--- config.mk ---
export PLATFORM = ihp-sg13g2
export DESIGN_NAME = um245r_sequencer
export DESIGN_NICKNAME = d
export VERILOG_FILES = /design/src/rtl/um245r_sequencer.sv
export SDC_FILE = /design/constraint.sdc
export NUM_CORES = 1
export LEC_CHECK = 0
export BUFFER_PORTS_ARGS = -buffer_cell sg13g2_buf_2
export CAP_MARGIN = 40
export CORE_ASPECT_RATIO = 1.2
export CORE_UTILIZATION = 58
export CTS_BUF_LIST = sg13g2_buf_8
export DETAILED_ROUTE_END_ITERATION = 12
export GPL_ROUTABILITY_DRIVEN = 0
export PLACE_DENSITY = 0.89
export SYNTH_ARGS = -nofsm -noshare
export SYNTH_HDL_FRONTEND = slang
export SYNTH_SLANG_ARGS = --single-unit
--- constraint.sdc ---
create_clock -name clk -period 1.5 [get_ports clk]
set_input_delay 0.15 -clock clk [delete_from_list [all_inputs] [get_ports clk]]
set_output_delay 0.15 -clock clk [all_outputs]
set_load 0.02 [all_outputs]
--- src/rtl/um245r_sequencer.sv ---
// CPU-side byte FIFOs sequenced onto an FTDI UM245R parallel FIFO port.
// TX bytes go out on WR strobes; RX bytes come in on _RD strobes, shared bus arbitrated round-robin.
module um245r_sequencer #(
  parameter int DEPTH           = 4,
  parameter int STROBE_CYCLES   = 2,
  parameter int RECOVERY_CYCLES = 3
) (
  input  logic       clk,
  input  logic       MR,
  input  logic [7:0] tx_data,
  input  logic       tx_valid,
  output logic       tx_ready,
  output logic [7:0] rx_data,
  output logic       rx_valid,
  input  logic       rx_ready,
  output logic       _flag_do,
  output logic       _flag_di,
  input  logic       _TXE,
  input  logic       _RXF,
  output logic       WR,
  output logic       _RD,
  output logic [7:0] dout,
  output logic       dout_oe,
  input  logic [7:0] din
);

  localparam int AW = $clog2(DEPTH);
  localparam int CW = $clog2(STROBE_CYCLES + RECOVERY_CYCLES);
  localparam logic [AW:0] FULL = (AW+1)'(DEPTH);

  typedef enum logic [2:0] {IDLE, WR_SETUP, WR_STROBE, RD_STROBE, RECOVER} state_t;

  state_t        state;
  logic [CW-1:0] cnt;
  logic          last_tx;
  logic          txe_meta, txe_s, rxf_meta, rxf_s;

  logic [7:0]  tx_mem [DEPTH];
  logic [7:0]  rx_mem [DEPTH];
  logic [AW-1:0] tx_wr, tx_rd, rx_wr, rx_rd;
  logic [AW:0]   tx_count, rx_count;

  logic tx_push, tx_pop, rx_push, rx_pop;
  logic strobe_done, recover_done, tx_elig, rx_elig;

  assign tx_ready = (tx_count != FULL);
  assign rx_valid = (rx_count != '0);
  assign rx_data  = rx_valid ? rx_mem[rx_rd] : 8'h00;
  assign _flag_do = !tx_ready;
  assign _flag_di = !rx_valid;

  assign strobe_done  = (cnt == CW'(STROBE_CYCLES - 1));
  assign recover_done = (cnt == CW'(RECOVERY_CYCLES - 1));
  assign tx_elig      = (tx_count != '0) && !txe_s;
  assign rx_elig      = (rx_count != FULL) && !rxf_s;

  assign tx_push = tx_valid && tx_ready;
  assign tx_pop  = (state == WR_STROBE) && strobe_done;
  assign rx_push = (state == RD_STROBE) && strobe_done;
  assign rx_pop  = rx_valid && rx_ready;

  // Device flags are asynchronous; reset to 1 so nothing is served until they settle.
  always_ff @(posedge clk) begin
    if (MR) begin
      {txe_meta, txe_s, rxf_meta, rxf_s} <= '1;
    end else begin
      txe_meta <= _TXE;
      txe_s    <= txe_meta;
      rxf_meta <= _RXF;
      rxf_s    <= rxf_meta;
    end
  end

  always_ff @(posedge clk) begin
    // NOTE: storage arrays carry no reset; the counts alone decide which entries are valid.
    if (tx_push) tx_mem[tx_wr] <= tx_data;
    if (rx_push) rx_mem[rx_wr] <= din;
  end

  always_ff @(posedge clk) begin
    if (MR) begin
      tx_wr    <= '0;
      tx_rd    <= '0;
      tx_count <= '0;
      rx_wr    <= '0;
      rx_rd    <= '0;
      rx_count <= '0;
    end else begin
      if (tx_push) tx_wr <= tx_wr + AW'(1);
      if (tx_pop)  tx_rd <= tx_rd + AW'(1);
      if (rx_push) rx_wr <= rx_wr + AW'(1);
      if (rx_pop)  rx_rd <= rx_rd + AW'(1);
      case ({tx_push, tx_pop})
        2'b10:   tx_count <= tx_count + (AW+1)'(1);
        2'b01:   tx_count <= tx_count - (AW+1)'(1);
        default: ;
      endcase
      case ({rx_push, rx_pop})
        2'b10:   rx_count <= rx_count + (AW+1)'(1);
        2'b01:   rx_count <= rx_count - (AW+1)'(1);
        default: ;
      endcase
    end
  end

  // Bus sequencer; last_tx = 1 means TX won the last grant, so RX wins the next tie.
  always_ff @(posedge clk) begin
    if (MR) begin
      state   <= IDLE;
      cnt     <= '0;
      last_tx <= 1'b1;
      WR      <= 1'b0;
      _RD     <= 1'b1;
      dout    <= 8'h00;
      dout_oe <= 1'b0;
    end else begin
      case (state)
        IDLE: begin
          if (tx_elig && (!rx_elig || !last_tx)) begin
            state   <= WR_SETUP;
            dout    <= tx_mem[tx_rd];
            dout_oe <= 1'b1;
            last_tx <= 1'b1;
          end else if (rx_elig) begin
            state   <= RD_STROBE;
            _RD     <= 1'b0;
            cnt     <= '0;
            last_tx <= 1'b0;
          end
        end
        WR_SETUP: begin
          state <= WR_STROBE;
          WR    <= 1'b1;
          cnt   <= '0;
        end
        WR_STROBE: begin
          if (strobe_done) begin
            state <= RECOVER;
            WR    <= 1'b0;
            cnt   <= '0;
          end else begin
            cnt <= cnt + CW'(1);
          end
        end
        RD_STROBE: begin
          if (strobe_done) begin
            state <= RECOVER;
            _RD   <= 1'b1;
            cnt   <= '0;
          end else begin
            cnt <= cnt + CW'(1);
          end
        end
        RECOVER: begin
          // The 74245 keeps driving D for one cycle past the falling WR edge for hold time.
          dout_oe <= 1'b0;
          if (recover_done) state <= IDLE;
          else              cnt   <= cnt + CW'(1);
        end
        default: state <= IDLE;
      endcase
    end
  end

endmodule

After elaboration in Yosys (flattened, before gate mapping) --
Memories as Yosys holds them, arrays and structs flattened. A register that Yosys moved wholly into a read port is not among the register bits. Cells that the tools add are included.
Storage, ports and cells: logic and storage cells 108, memories kept 2, memory bits (writable) 64, register bits 28
Cells by class: equality and inequality tests 21, $add $sub $neg 9, mux-type cells 28, reductions and logical operators 32
Memories:
- rx_mem | words 4, bits a word 8, rd ports 1, clocked after memory_dff 1, write ports 1, line 39 | logic [7:0] rx_mem [DEPTH];
- tx_mem | words 4, bits a word 8, rd ports 1, clocked after memory_dff 1, write ports 1, line 38 | logic [7:0] tx_mem [DEPTH];
Operators with widths (count):
- $mux 3 | 8
- $pmux 3 s4 | 2
- $ne 2x2->1 const B | 7
- $pmux 3 s2 | 2
- $reduce_bool 2->1 | 6
- $mux 1 | 10
- $add 3x1->3 const B | 3
- $eq 3x2->1 const B | 3
- $ne 3x3->1 const B | 3
- $add 2x1->2 const B | 4
- $mux 8 | 1
- $reduce_and 2->1 | 4
- $reduce_and 4->1 | 2
- $logic_and 1x1->1 | 7
- $eq 3x1->1 const B | 2
- $logic_not 1->1 | 6
- $pmux 1 s2 | 3
- $reduce_bool 3->1 | 2
- $sub 3x1->3 const B | 2
- $eq 2x1->1 const B | 2
- $eq 2x2->1 const B | 2
- $mux 2 | 2
- $reduce_bool 4->1 | 1
- $eq 3x3->1 const B | 1
- other kinds (5) | 5

Longest topological paths before layout --
Gate-level depths: netlist of run 1.
depth after elaboration 7, mapped depth 8

Worst setup path after synthesis of run 1 --
Ideal clock, no wire load.
kind reg2reg, start point register state[1], end point register rx_count[2], slack 0.400 ns, data arrival time 0.974 ns, data required time 1.374 ns, stages on the path, launching flop included 8, cell sequence dfrbpq_1 > buf_8 > nor2b_2 > and4_1 > buf_8 > nand4_1 > mux2_1 > nor3_2
Between the ends: longest elaborated chain between the ends 4, elaborated cells between the ends (all ways) 6, classes of those cells eq/ne (3); mux (1); reduce/logical (2)
RTL lines:
- start, declared | line 33 | state_t state;
- start signal, assigned | line 109 | state <= IDLE;
- start signal, assigned | line 120 | state <= WR_SETUP;
- start signal, assigned | line 125 | state <= RD_STROBE;
- $eq 3x2->1 * | line 59 | assign rx_push = (state == RD_STROBE) && strobe_done;
- $logic_and 1x1->1 * | line 59
- $eq 2x1->1 / $eq 2x2->1 (equally long branches) | line 98 | case ({rx_push, rx_pop})
- $pmux 3 s2 / $reduce_bool 2->1 (equally long branches)
- end signal, assigned | line 99 | 2'b10: rx_count <= rx_count + (AW+1)'(1);
- end signal, assigned | line 100 | 2'b01: rx_count <= rx_count - (AW+1)'(1);
- end, declared | line 41 | logic [AW:0] tx_count, rx_count;
Every way passes the cells marked *; elsewhere a longest branch is shown, timed or not. A chain may end at the register's enable or synchronous reset.

Worst setup path in the final report of run 1 --
start point register state[2], end point register tx_count[1]
Between the ends: longest elaborated chain between the ends 4, elaborated cells between the ends (all ways) 6, classes of those cells eq/ne (3); mux (1); reduce/logical (2)
RTL lines:
- $eq 3x2->1 * | line 58 | assign tx_pop = (state == WR_STROBE) && strobe_done;
- $logic_and 1x1->1 * | line 58
- $eq 2x1->1 / $eq 2x2->1 (equally long branches) | line 93 | case ({tx_push, tx_pop})
- $pmux 3 s2 / $reduce_bool 2->1 (equally long branches)
- end signal, assigned | line 94 | 2'b10: tx_count <= tx_count + (AW+1)'(1);
- end signal, assigned | line 95 | 2'b01: tx_count <= tx_count - (AW+1)'(1);
- end, declared | line 41
Marks and branches as above.

==> impl_metrics.yaml, run 1 <==
floorplan:
  chipWidth_um: 148.2
  placement_rows: 35
  tapcell.inserted: 0
  floorplan.initialDensity_pct: 59.73
  io_pins: 45
  die_span_in_y_um: 170.8
  core_area_mm2: 0.01492
  die-area_mm2: 0.02531
timing:
  finalSetupTns_ns: 0
  min_period_over_period_pct: 90.74
  rsz0062_at_grt: "false"
  relSlewSlack_pct: 78.95
  fin_crit_ns: 1.361
  final_hold_viol_count: 0
  clock-skew-final_ns: 0.007756
  worst_hold_slack_ns: 0.08112
  final.setup.worst_slack_ns: 0.1388
  fanout_violations: 1
  setup_viol: 0
  slew_viol_final: 0
  tightest_slew_ns: 0.5277
  maxClockFrequency_ghz: 0.7347
global_route:
  overflow: 0
  grt_usage_pct: 7.985
  number_of_global_route_vias_before_repair: 3416
  first_pass_grt_wire_length_um: 22740
  grt_start_max_net_pins: 17
  grt_antenna_before_repair: 0
clock_tree:
  number_of_h_tree_levels: 4
  clk_root_buffer_cell: "sg13g2_buf_8"
  clk_slew_on_worst_s_h_paths_ns: 0.03
  clkSinkCount: 102
  tritoncts: "built"
  cts_max_path_buffers: 2
  cts_hold_repair.buffers: 0
  numCtsBuffers: 17
  insertion_delay_ns: 0.23
setup_path:
  crit_path_end_kind: "flip-flop"
  criticalPathCategory: "flip-flop to flip-flop"
  worst_path_fanout_max: 8
  regToRegStartpoint: "state[2]"
  crit_path_start: "state[2]"
  cp-start-kind: "flip-flop"
  cp.arrival_ns: 1.47
  ff2ff_setup_slack_ns: 0.14
  worstPathRequired_ns: 1.61
power_and_ir_drop:
  static-leakage-power_nw: 349.2
  p_sw_share_pct: 16.35
  pwr-share-comb_pct: 8.7
  power_switching_mw: 1.034
  power.internal_mw: 5.288
  design_power_total_mw: 6.322
  power.sequential.fraction_pct: 67.4
  vdd.ir_drop.worst_uv: 9629
  power.density_cell_area_mw_per_mm2: 610.1
  clockPowerShare_pct: 23.9
synthesis:
  prevailing_post_synth_register_cell: "sg13g2_dfrbpq_1"
  synth_seq_area_share_pct: 56.06
  synth_top_area_cell: "sg13g2_dfrbpq_1"
  ys_top_cells_by_area: "sg13g2_dfrbpq_1 (56%), sg13g2_mux2_1 (13%), sg13g2_mux4_1 (6.8%)"
  mappedNetlistArea_mm2: 0.008914
  synthDistinctLibCells: 33
  synth_cells: 402
  ys_warn_count: 1
  synth_seq_cells: 102
  postSynthAreaPerCell_um2: 22.17
  netlist_top_cells_count: "sg13g2_dfrbpq_1 (102), sg13g2_mux2_1 (66), sg13g2_nor2_1 (30)"
  post-synth-top-area-fraction_pct: 56.06
  synthMostInstantiatedCell: "sg13g2_dfrbpq_1"
worst_hold_path:
  worstHoldPathType: "input port to flip-flop"
  hold_start: "_RXF"
run_status:
  violated_checks: "max-fanout violations"
  status: "finished with violations"
run:
  max_cap_viol_count: 0
place:
  post-dp-hpwl_um: 10740
  placement.cell_area_mm2: 0.009905
  io_buffers: 44
  placement.setup.worst_slack_ns: 0.08891
cells_and_area:
  layout-area-overhead-vs-synth_pct: 16.24
  antennaDiodeCount: 0
  area.sequential_mm2: 0.004997
  multiInputGateArea_mm2: 0.003507
  post_route_cells_drive_above_1_share_pct: 13.18
  final_cell_area_mm2: 0.01036
  final_net_count: 583
  num-fill-cells: 651
routing:
  drt_iter0_drc: 132
  drtPass1Iterations: 4
  ant_nets: 0
  post-route-drc-count: 0
  detail_route.vias_per_cell: 5.787
  avgRoutedWirePerCell_um: 24.71
  vias: 3293
  drt-total-wl_um: 14060
cells in the final DEF, fill, tap and decap left out, drive strengths merged:
cell type  count
a21o           3
a21oi         20
a221oi         4
a22oi          3
and2           3
and4           3
buf           89
dfrbpq       102
inv           18
mux2          66
mux4          16
nand2         19
nand2b        16
nand3          5
nand3b         7
nand4          2
nor2          31
nor2b         14
nor3          12
nor4           7
o21ai         10
or2            7
or3            1
tiehi        102
xnor2          6
xor2           3
power by group through the flow:
| stage | Combinational, mW | Clock (mW) | Sequential (mW) |
|---|---|---|---|
| after global routing | 0.605 | 1.64 | 4.29 |
| after floorplan | 0.450 | 0 | 4.24 |
| after CTS | 0.543 | 1.53 | 4.27 |
| after detailed placement | 0.538 | 0 | 4.30 |
| final | 0.549 | 1.51 | 4.26 |
| after global placement | 0.513 | 0 | 4.28 |
through the flow:
step	instances	utilization, %
2_1_floorplan	503	-
3_3_place_gp	542	66.37
3_5_place_dp	542	66.37
4_1_cts	569	69.42
5_1_grt	569	69.43
6_report	569	69.43
area by class of cell:
type / count / area share [%]
Clock buffer: 17 / 3.870
Clock inverter: 10 / 0.5253
Inverter: 8 / 0.4202
Multi-Input combinational cell: 258 / 33.85
Sequential cell: 102 / 48.22
Tie cell: 102 / 7.144
Timing Repair Buffer: 72 / 5.971
final timing paths:
path	depth (start not counted)	endpoint
worst max-delay path	8	tx_count[1]
worst min-delay path	2	rxf_meta
worst max register to register	8	tx_count[1]
worst min register to register	1	txe_s
sequential cells by signal (all words and copies together) (netlist names), 2 cells and up, named ones only:
signal and cells:
rx_count 3, tx_rd 2, tx_count 3, rx_mem 32, state 3, tx_wr 2, rx_wr 2, cnt 3
tx_mem 32, dout 8, rx_rd 2
cell families (layout without fill, tap and decap cells):
logic type,after synthesis,count (layout),synth area share (%)
and+or+nand+nor,127,127,12.93
AOI/OAI and AO/OA,40,40,4.680
buffers and inverters,41,107,4.519
DFF,102,102,56.06
muxes,82,82,20.27
other,1,102,0.08142
xor gates and xnor gates,9,9,1.466
critical path, stage by stage, from the launching register on:
cell             delay (ns)
sg13g2_dfrbpq_1        0.23
sg13g2_buf_1           0.16
sg13g2_nand2b_1        0.15
sg13g2_nor4_1          0.15
sg13g2_buf_2           0.17
sg13g2_buf_1           0.12
sg13g2_nand2_1         0.07
sg13g2_a21o_1          0.12
sg13g2_a21oi_1         0.06
per-layer routing:
metal | vias to the layer above | global-route usage (%) | wire (µm)
Metal1 | 1735 | - | -
Metal2 | 1488 | 23.16 | 8561
Metal3 | 70 | 10.30 | 5124
Metal4 | 0 | 0.03645 | 373
Metal5 | - | 0 | 0
repair_timing:
action / 4_1_cts / 5_1_grt
hold endpoints to repair: 0 / 0
setup endpoints to repair: 0 / 2
setup buffers: 0 / 0
resized for setup: 0 / 1
Power figures use the tool's default switching activity.
==> run 2, diff against run 1 <==
- CTS_CLUSTER_DIAMETER: default -> 150
- HOLD_SLACK_MARGIN: default -> 0.1
==> impl_metrics.yaml, run 2 (same netlist as run 1, synthesis figures left out) <==
clock_tree:
  number_of_h_tree_levels: 4
  clk_slew_on_worst_s_h_paths_ns: 0.03
  clk_root_buffer_cell: "sg13g2_buf_8"
  insertion_delay_ns: 0.23
  numCtsBuffers: 17
  cts_max_path_buffers: 2
  clkSinkCount: 102
  tritoncts: "built"
routing:
  post-route-drc-count: 0
  drtPass1Iterations: 4
  ant_nets: 0
  avgRoutedWirePerCell_um: 24.81
  drt_iter0_drc: 176
  vias: 3322
  detail_route.vias_per_cell: 5.767
  drt-total-wl_um: 14290
place:
  placement.setup.worst_slack_ns: 0.08891
  post-dp-hpwl_um: 10740
  io_buffers: 44
  place.detailed.instances: 542
setup_path:
  timing.rr.end: "tx_count[2]"
  crit_family: "buffers and inverters"
  crit_buf_inv: 3
  cp.arrival_ns: 1.48
  rr_worst_depth: 8
  slowest_delay_ns: 0.23
  critical-path-slowest-cell: "sg13g2_dfrbpq_1"
  ff2ff_setup_slack_ns: 0.13
  worstPathRequired_ns: 1.61
  critPathMostFrequentCell: "sg13g2_buf_2"
  criticalPathCategory: "flip-flop to flip-flop"
  worst_path_fanout_max: 8
  crit_path_end_kind: "flip-flop"
  cp-start-kind: "flip-flop"
  regToRegStartpoint: "state[2]"
  worstPathCellList: "buf_2 -> nand2b_1 -> nor4_1 -> buf_2 -> buf_1 -> nor2_1 -> a221oi_1 -> a21oi_1"
floorplan:
  tapcell.inserted: 0
  chipWidth_um: 148.2
  core_area_mm2: 0.01492
  die-area_mm2: 0.02531
  floorplan.initialDensity_pct: 59.73
  io_pins: 45
  placement_rows: 35
  die_span_in_y_um: 170.8
power_and_ir_drop:
  p_sw_share_pct: 16.41
  pwr-share-comb_pct: 8.8
  power.density_cell_area_mw_per_mm2: 606.9
  power.internal_mw: 5.293
  vdd.ir_drop.worst_uv: 9641
  static-leakage-power_nw: 345.5
  power_switching_mw: 1.039
  power.sequential.fraction_pct: 67.3
  clockPowerShare_pct: 23.9
global_route:
  overflow: 0
  first_pass_grt_wire_length_um: 22920
  grt_start_max_net_pins: 17
  grt_usage_pct: 8.060
  number_of_global_route_vias_before_repair: 3421
  grt_antenna_before_repair: 0
timing:
  finalSetupTns_ns: 0
  final.setup.worst_slack_ns: 0.1285
  fanout_violations: 1
  final_hold_viol_count: 0
  rsz0062_at_grt: "false"
  worst_hold_slack_ns: 0.1367
  fin_crit_ns: 1.372
  clock-skew-final_ns: 0.008110
  setup_viol: 0
  relSlewSlack_pct: 77.79
  maxClockFrequency_ghz: 0.7291
  slew_viol_final: 0
  tightest_slew_ns: 0.5569
  min_period_over_period_pct: 91.44
cells_and_area:
  layout_top_registers: "rx_mem x32, tx_mem x32, dout x8"
  most-common-layout-cells: "sg13g2_dfrbpq_1 (102), sg13g2_tiehi (102), sg13g2_mux2_1 (66)"
  antennaDiodeCount: 0
  final_net_count: 590
  finalNonFillerCells: 576
  final_core_util_pct: 69.91
  num-fill-cells: 646
  layout-area-overhead-vs-synth_pct: 17.04
  post_route_cells_drive_above_1_share_pct: 13.19
worst_hold_path:
  hold-path-cell-count: 2
  worstHoldPathType: "input port to flip-flop"
  hold_start: "tx_data[5]"
  worstHoldEndpoint: "tx_mem[2][5]"
run:
  max_cap_viol_count: 0
run_status:
  violated_checks: "max-fanout violations"
  status: "finished with violations"
==> run 2: how the worst max path moves through the flow <==
stage,endpoint,startpoint,slack [ns],cells past startpoint
floorplan,rx_count[2],state[1],0.40,7
global placement,tx_count[1],state[2],0.17,8
detailed placement,tx_count[1],state[2],0.09,8
CTS,tx_count[1],state[2],0.07,8
global route,dout[0],tx_count[0],0.009,7
finish,tx_count[2],state[2],0.13,8
==> run 2: metal layers <==
metal   wire, µm  up-vias  global-route usage [%]
Metal5         0        -                       0
Metal1         -     1752                       -
Metal4       371        0                       0
Metal2      8763     1499                   23.55
Metal3      5159       71                   10.30
==> run 2: area by class of cell <==
type | instances | area (µm²) | area share [%]
tie cells | 102 | 740.3 | 7.096
flip-flops and latches | 102 | 4997 | 47.90
multi-input cells | 258 | 3507 | 33.62
repair buffers | 79 | 689.5 | 6.609
clock buffers | 17 | 401.0 | 3.843
inverters | 8 | 43.55 | 0.4174
clock inverters | 10 | 54.43 | 0.5217
==> run 2: power groups by stage <==
stage | combinational, mW | sequential [mW] | clock [mW]
6_report | 0.555 | 4.26 | 1.52
5_1_grt | 0.613 | 4.29 | 1.64
3_5_place_dp | 0.538 | 4.30 | 0
4_1_cts | 0.546 | 4.27 | 1.53
3_3_place_gp | 0.513 | 4.28 | 0
2_1_floorplan | 0.450 | 4.24 | 0
==> run 2: per-stage QoR <==
stage,power [mW],instance area [µm²]
detailed placement,4.838,9905
global placement,4.794,9905
global route,6.544,10430
finish,6.332,10430
floorplan,4.692,9647
CTS,6.344,10390
==> run 2: worst register-to-register path: stages, from the launching register on <==
cell	delay (ns)
sg13g2_dfrbpq_1	0.23
sg13g2_buf_2	0.14
sg13g2_nand2b_1	0.13
sg13g2_nor4_1	0.14
sg13g2_buf_2	0.16
sg13g2_buf_1	0.13
sg13g2_nor2_1	0.06
sg13g2_a221oi_1	0.14
sg13g2_a21oi_1	0.10
==> run 2: what timing repair did <==
action                                  in CTS  in global routing
setup buffers                                0                  5
gates resized for setup                      0                  2
endpoints found under the setup margin       0                  2
hold endpoints to repair                     2                  0
hold buffers                                 2                  0
==> run 3, diff against run 2 <==
- ABC_AREA: default -> 1
==> impl_metrics.yaml, run 3 <==
floorplan:
  core_area_mm2: 0.01492
  floorplan.initialDensity_pct: 59.64
  die_span_in_y_um: 170.7
  placement_rows: 35
  tapcell.inserted: 0
  chipWidth_um: 148.1
  io_pins: 45
  die-area_mm2: 0.02528
timing:
  maxClockFrequency_ghz: 0.7471
  fin_crit_ns: 1.338
  final_hold_viol_count: 0
  tightest_slew_ns: 0.2027
  rsz0062_at_grt: "false"
  clock-skew-final_ns: 0.002589
  slew_viol_final: 0
  relSlewSlack_pct: 91.92
  setup_viol: 0
  min_period_over_period_pct: 89.23
  fanout_violations: 1
  finalSetupTns_ns: 0
clock_tree:
  clkSinkCount: 102
  post-cts-setup-buffers: 0
  insertion_delay_ns: 0.23
  clk_root_buffer_cell: "sg13g2_buf_8"
  clk_slew_on_worst_s_h_paths_ns: 0.03
  cts_max_path_buffers: 2
  tritoncts: "built"
  numCtsBuffers: 17
  number_of_h_tree_levels: 4
power_and_ir_drop:
  pwr-share-comb_pct: 19.4
  power.internal_mw: 5.532
  power_switching_mw: 1.713
  vdd.ir_drop.worst_uv: 8408
  power.sequential.fraction_pct: 59.8
  power.density_cell_area_mw_per_mm2: 693.0
  static-leakage-power_nw: 339.5
  clockPowerShare_pct: 20.7
  p_sw_share_pct: 23.64
cells_and_area:
  final_cell_area_mm2: 0.01045
  final_net_count: 751
  num-fill-cells: 706
  most-common-layout-cells: "sg13g2_tiehi (102), sg13g2_dfrbpq_1 (101), sg13g2_nand2_1 (101)"
  most_common_cell_after_layout_fill_and_taps_aside: "sg13g2_tiehi"
  layout-area-overhead-vs-synth_pct: 17.47
  finalNonFillerCells: 737
  post_route_cells_drive_above_1_share_pct: 10.58
  antennaDiodeCount: 0
  layout_top_registers: "rx_mem x32, tx_mem x32, dout x8"
place:
  post-dp-hpwl_um: 11560
  io_buffers: 44
  placement.cell_area_mm2: 0.009963
  place.detailed.instances: 708
synthesis:
  synthDistinctLibCells: 28
  synthMostInstantiatedCell: "sg13g2_dfrbpq_1"
  prevailing_post_synth_register_cell: "sg13g2_dfrbpq_1"
  synth_seq_cells: 102
  ys_top_cells_by_area: "sg13g2_dfrbpq_1 (56%), sg13g2_o21ai_1 (9.2%), sg13g2_nand2_1 (8.2%)"
  synth_seq_area_share_pct: 56.15
  postSynthAreaPerCell_um2: 16.04
  ys_warn_count: 1
  synth_cells: 555
  post-synth-top-area-fraction_pct: 56.15
  synth_top_area_cell: "sg13g2_dfrbpq_1"
  mappedNetlistArea_mm2: 0.008900
  netlist_top_cells_count: "sg13g2_dfrbpq_1 (102), sg13g2_nand2_1 (101), sg13g2_o21ai_1 (90)"
worst_hold_path:
  hold_start: "MR"
  worstHoldPathType: "input port to flip-flop"
global_route:
  number_of_global_route_vias_before_repair: 3935
  first_pass_grt_wire_length_um: 24250
  overflow: 0
  grt_antenna_before_repair: 0
  grt_start_max_net_pins: 17
  grt_usage_pct: 8.299
setup_path:
  crit_path_start: "cnt[0]"
  crit_path_end_kind: "flip-flop"
  worstPathRequired_ns: 1.58
  timing.rr.end: "rx_mem[1][5]"
  criticalPathCategory: "flip-flop to flip-flop"
  cp.arrival_ns: 1.42
  regToRegStartpoint: "cnt[0]"
  ff2ff_setup_slack_ns: 0.16
  rr_worst_depth: 7
  worstSetupEndpoint: "rx_mem[1][5]"
  cp-start-kind: "flip-flop"
  worst_path_fanout_max: 8
routing:
  vias: 4058
  drtPass1Iterations: 4
  detail_route.vias_per_cell: 5.506
  drt_iter0_drc: 179
  post-route-drc-count: 0
  avgRoutedWirePerCell_um: 20.14
  ant_nets: 0
  drt-total-wl_um: 14840
run_status:
  status: "finished with violations"
  violated_checks: "max-fanout violations"
run:
  max_cap_viol_count: 0
==> run 3: repair_timing <==
| action | 4_1_cts | 5_1_grt |
|---|---|---|
| endpoints found under the setup margin | 0 | 2 |
| hold endpoints to repair | 2 | 0 |
| hold buffers | 2 | 0 |
| resized for setup | 0 | 2 |
==> run 3: layout make-up <==
type | count | area [µm²] | share of cell area [%]
Multi-Input combinational cell | 360 | 3192 | 30.53
Clock buffer | 17 | 401.0 | 3.835
Timing Repair Buffer | 84 | 709.4 | 6.786
Inverter | 62 | 359.3 | 3.436
Clock inverter | 10 | 54.43 | 0.5207
Sequential cell | 102 | 4999 | 47.81
Tie cell | 102 | 740.3 | 7.081
==> run 3: how the worst min path moves through the flow <==
stage | endpoint | cells past startpoint | slack [ns]
after global routing | rx_count[0] | 2 | 0.11
after global placement | txe_s | 1 | 0.26
final | rx_count[0] | 2 | 0.13
after CTS | rx_count[0] | 2 | 0.12
after floorplan | rxf_meta | 1 | 0.25
after detailed placement | rxf_s | 1 | 0.26
==> run 3: cell families after synthesis <==
| group | synth area share, % |
|---|---|
| simple gates | 18.65 |
| xor+xnor | 0.4893 |
| mux | 1.835 |
| buf+inv | 7.910 |
| compound gates | 14.88 |
| flops | 56.15 |
| other cells | 0.08155 |
==> run 3: critical path, cell delays in order, from the launching register on <==
cell	delay, ns
sg13g2_dfrbpq_2	0.25
sg13g2_inv_8	0.04
sg13g2_nor3_2	0.10
sg13g2_nand3_1	0.18
sg13g2_nor2_2	0.16
sg13g2_nand2_2	0.12
sg13g2_buf_1	0.18
sg13g2_o21ai_1	0.15
==> run 3: stage by stage <==
stage	hold slack, ns	util, %	power, mW	setup WS [ns]
2_1_floorplan	0.2468	-	5.306	0.4135
3_3_place_gp	0.2556	66.76	5.686	0.2395
3_5_place_dp	0.2619	66.76	5.759	0.1682
4_1_cts	0.1155	70.03	7.273	0.1187
5_1_grt	0.1130	70.05	7.571	0.04495
6_report	0.1289	70.05	7.245	0.1615
==> run 3: metal layers <==
metal   vias up  track usage, %  routed length (µm)
Metal4        2         0.05467                 564
Metal5        -               0                   2
Metal2     1787           23.66                8887
Metal3      118           11.01                5388
Metal1     2151               -                   -
==> run 3: power by group through the flow <==
stage          registers, mW  clock network (mW)  logic, mW
2_1_floorplan           4.30                   0       1.00
3_5_place_dp            4.36                   0       1.39
6_report                4.34                1.50       1.41
3_3_place_gp            4.34                   0       1.34
5_1_grt                 4.37                1.63       1.57
4_1_cts                 4.33                1.53       1.41
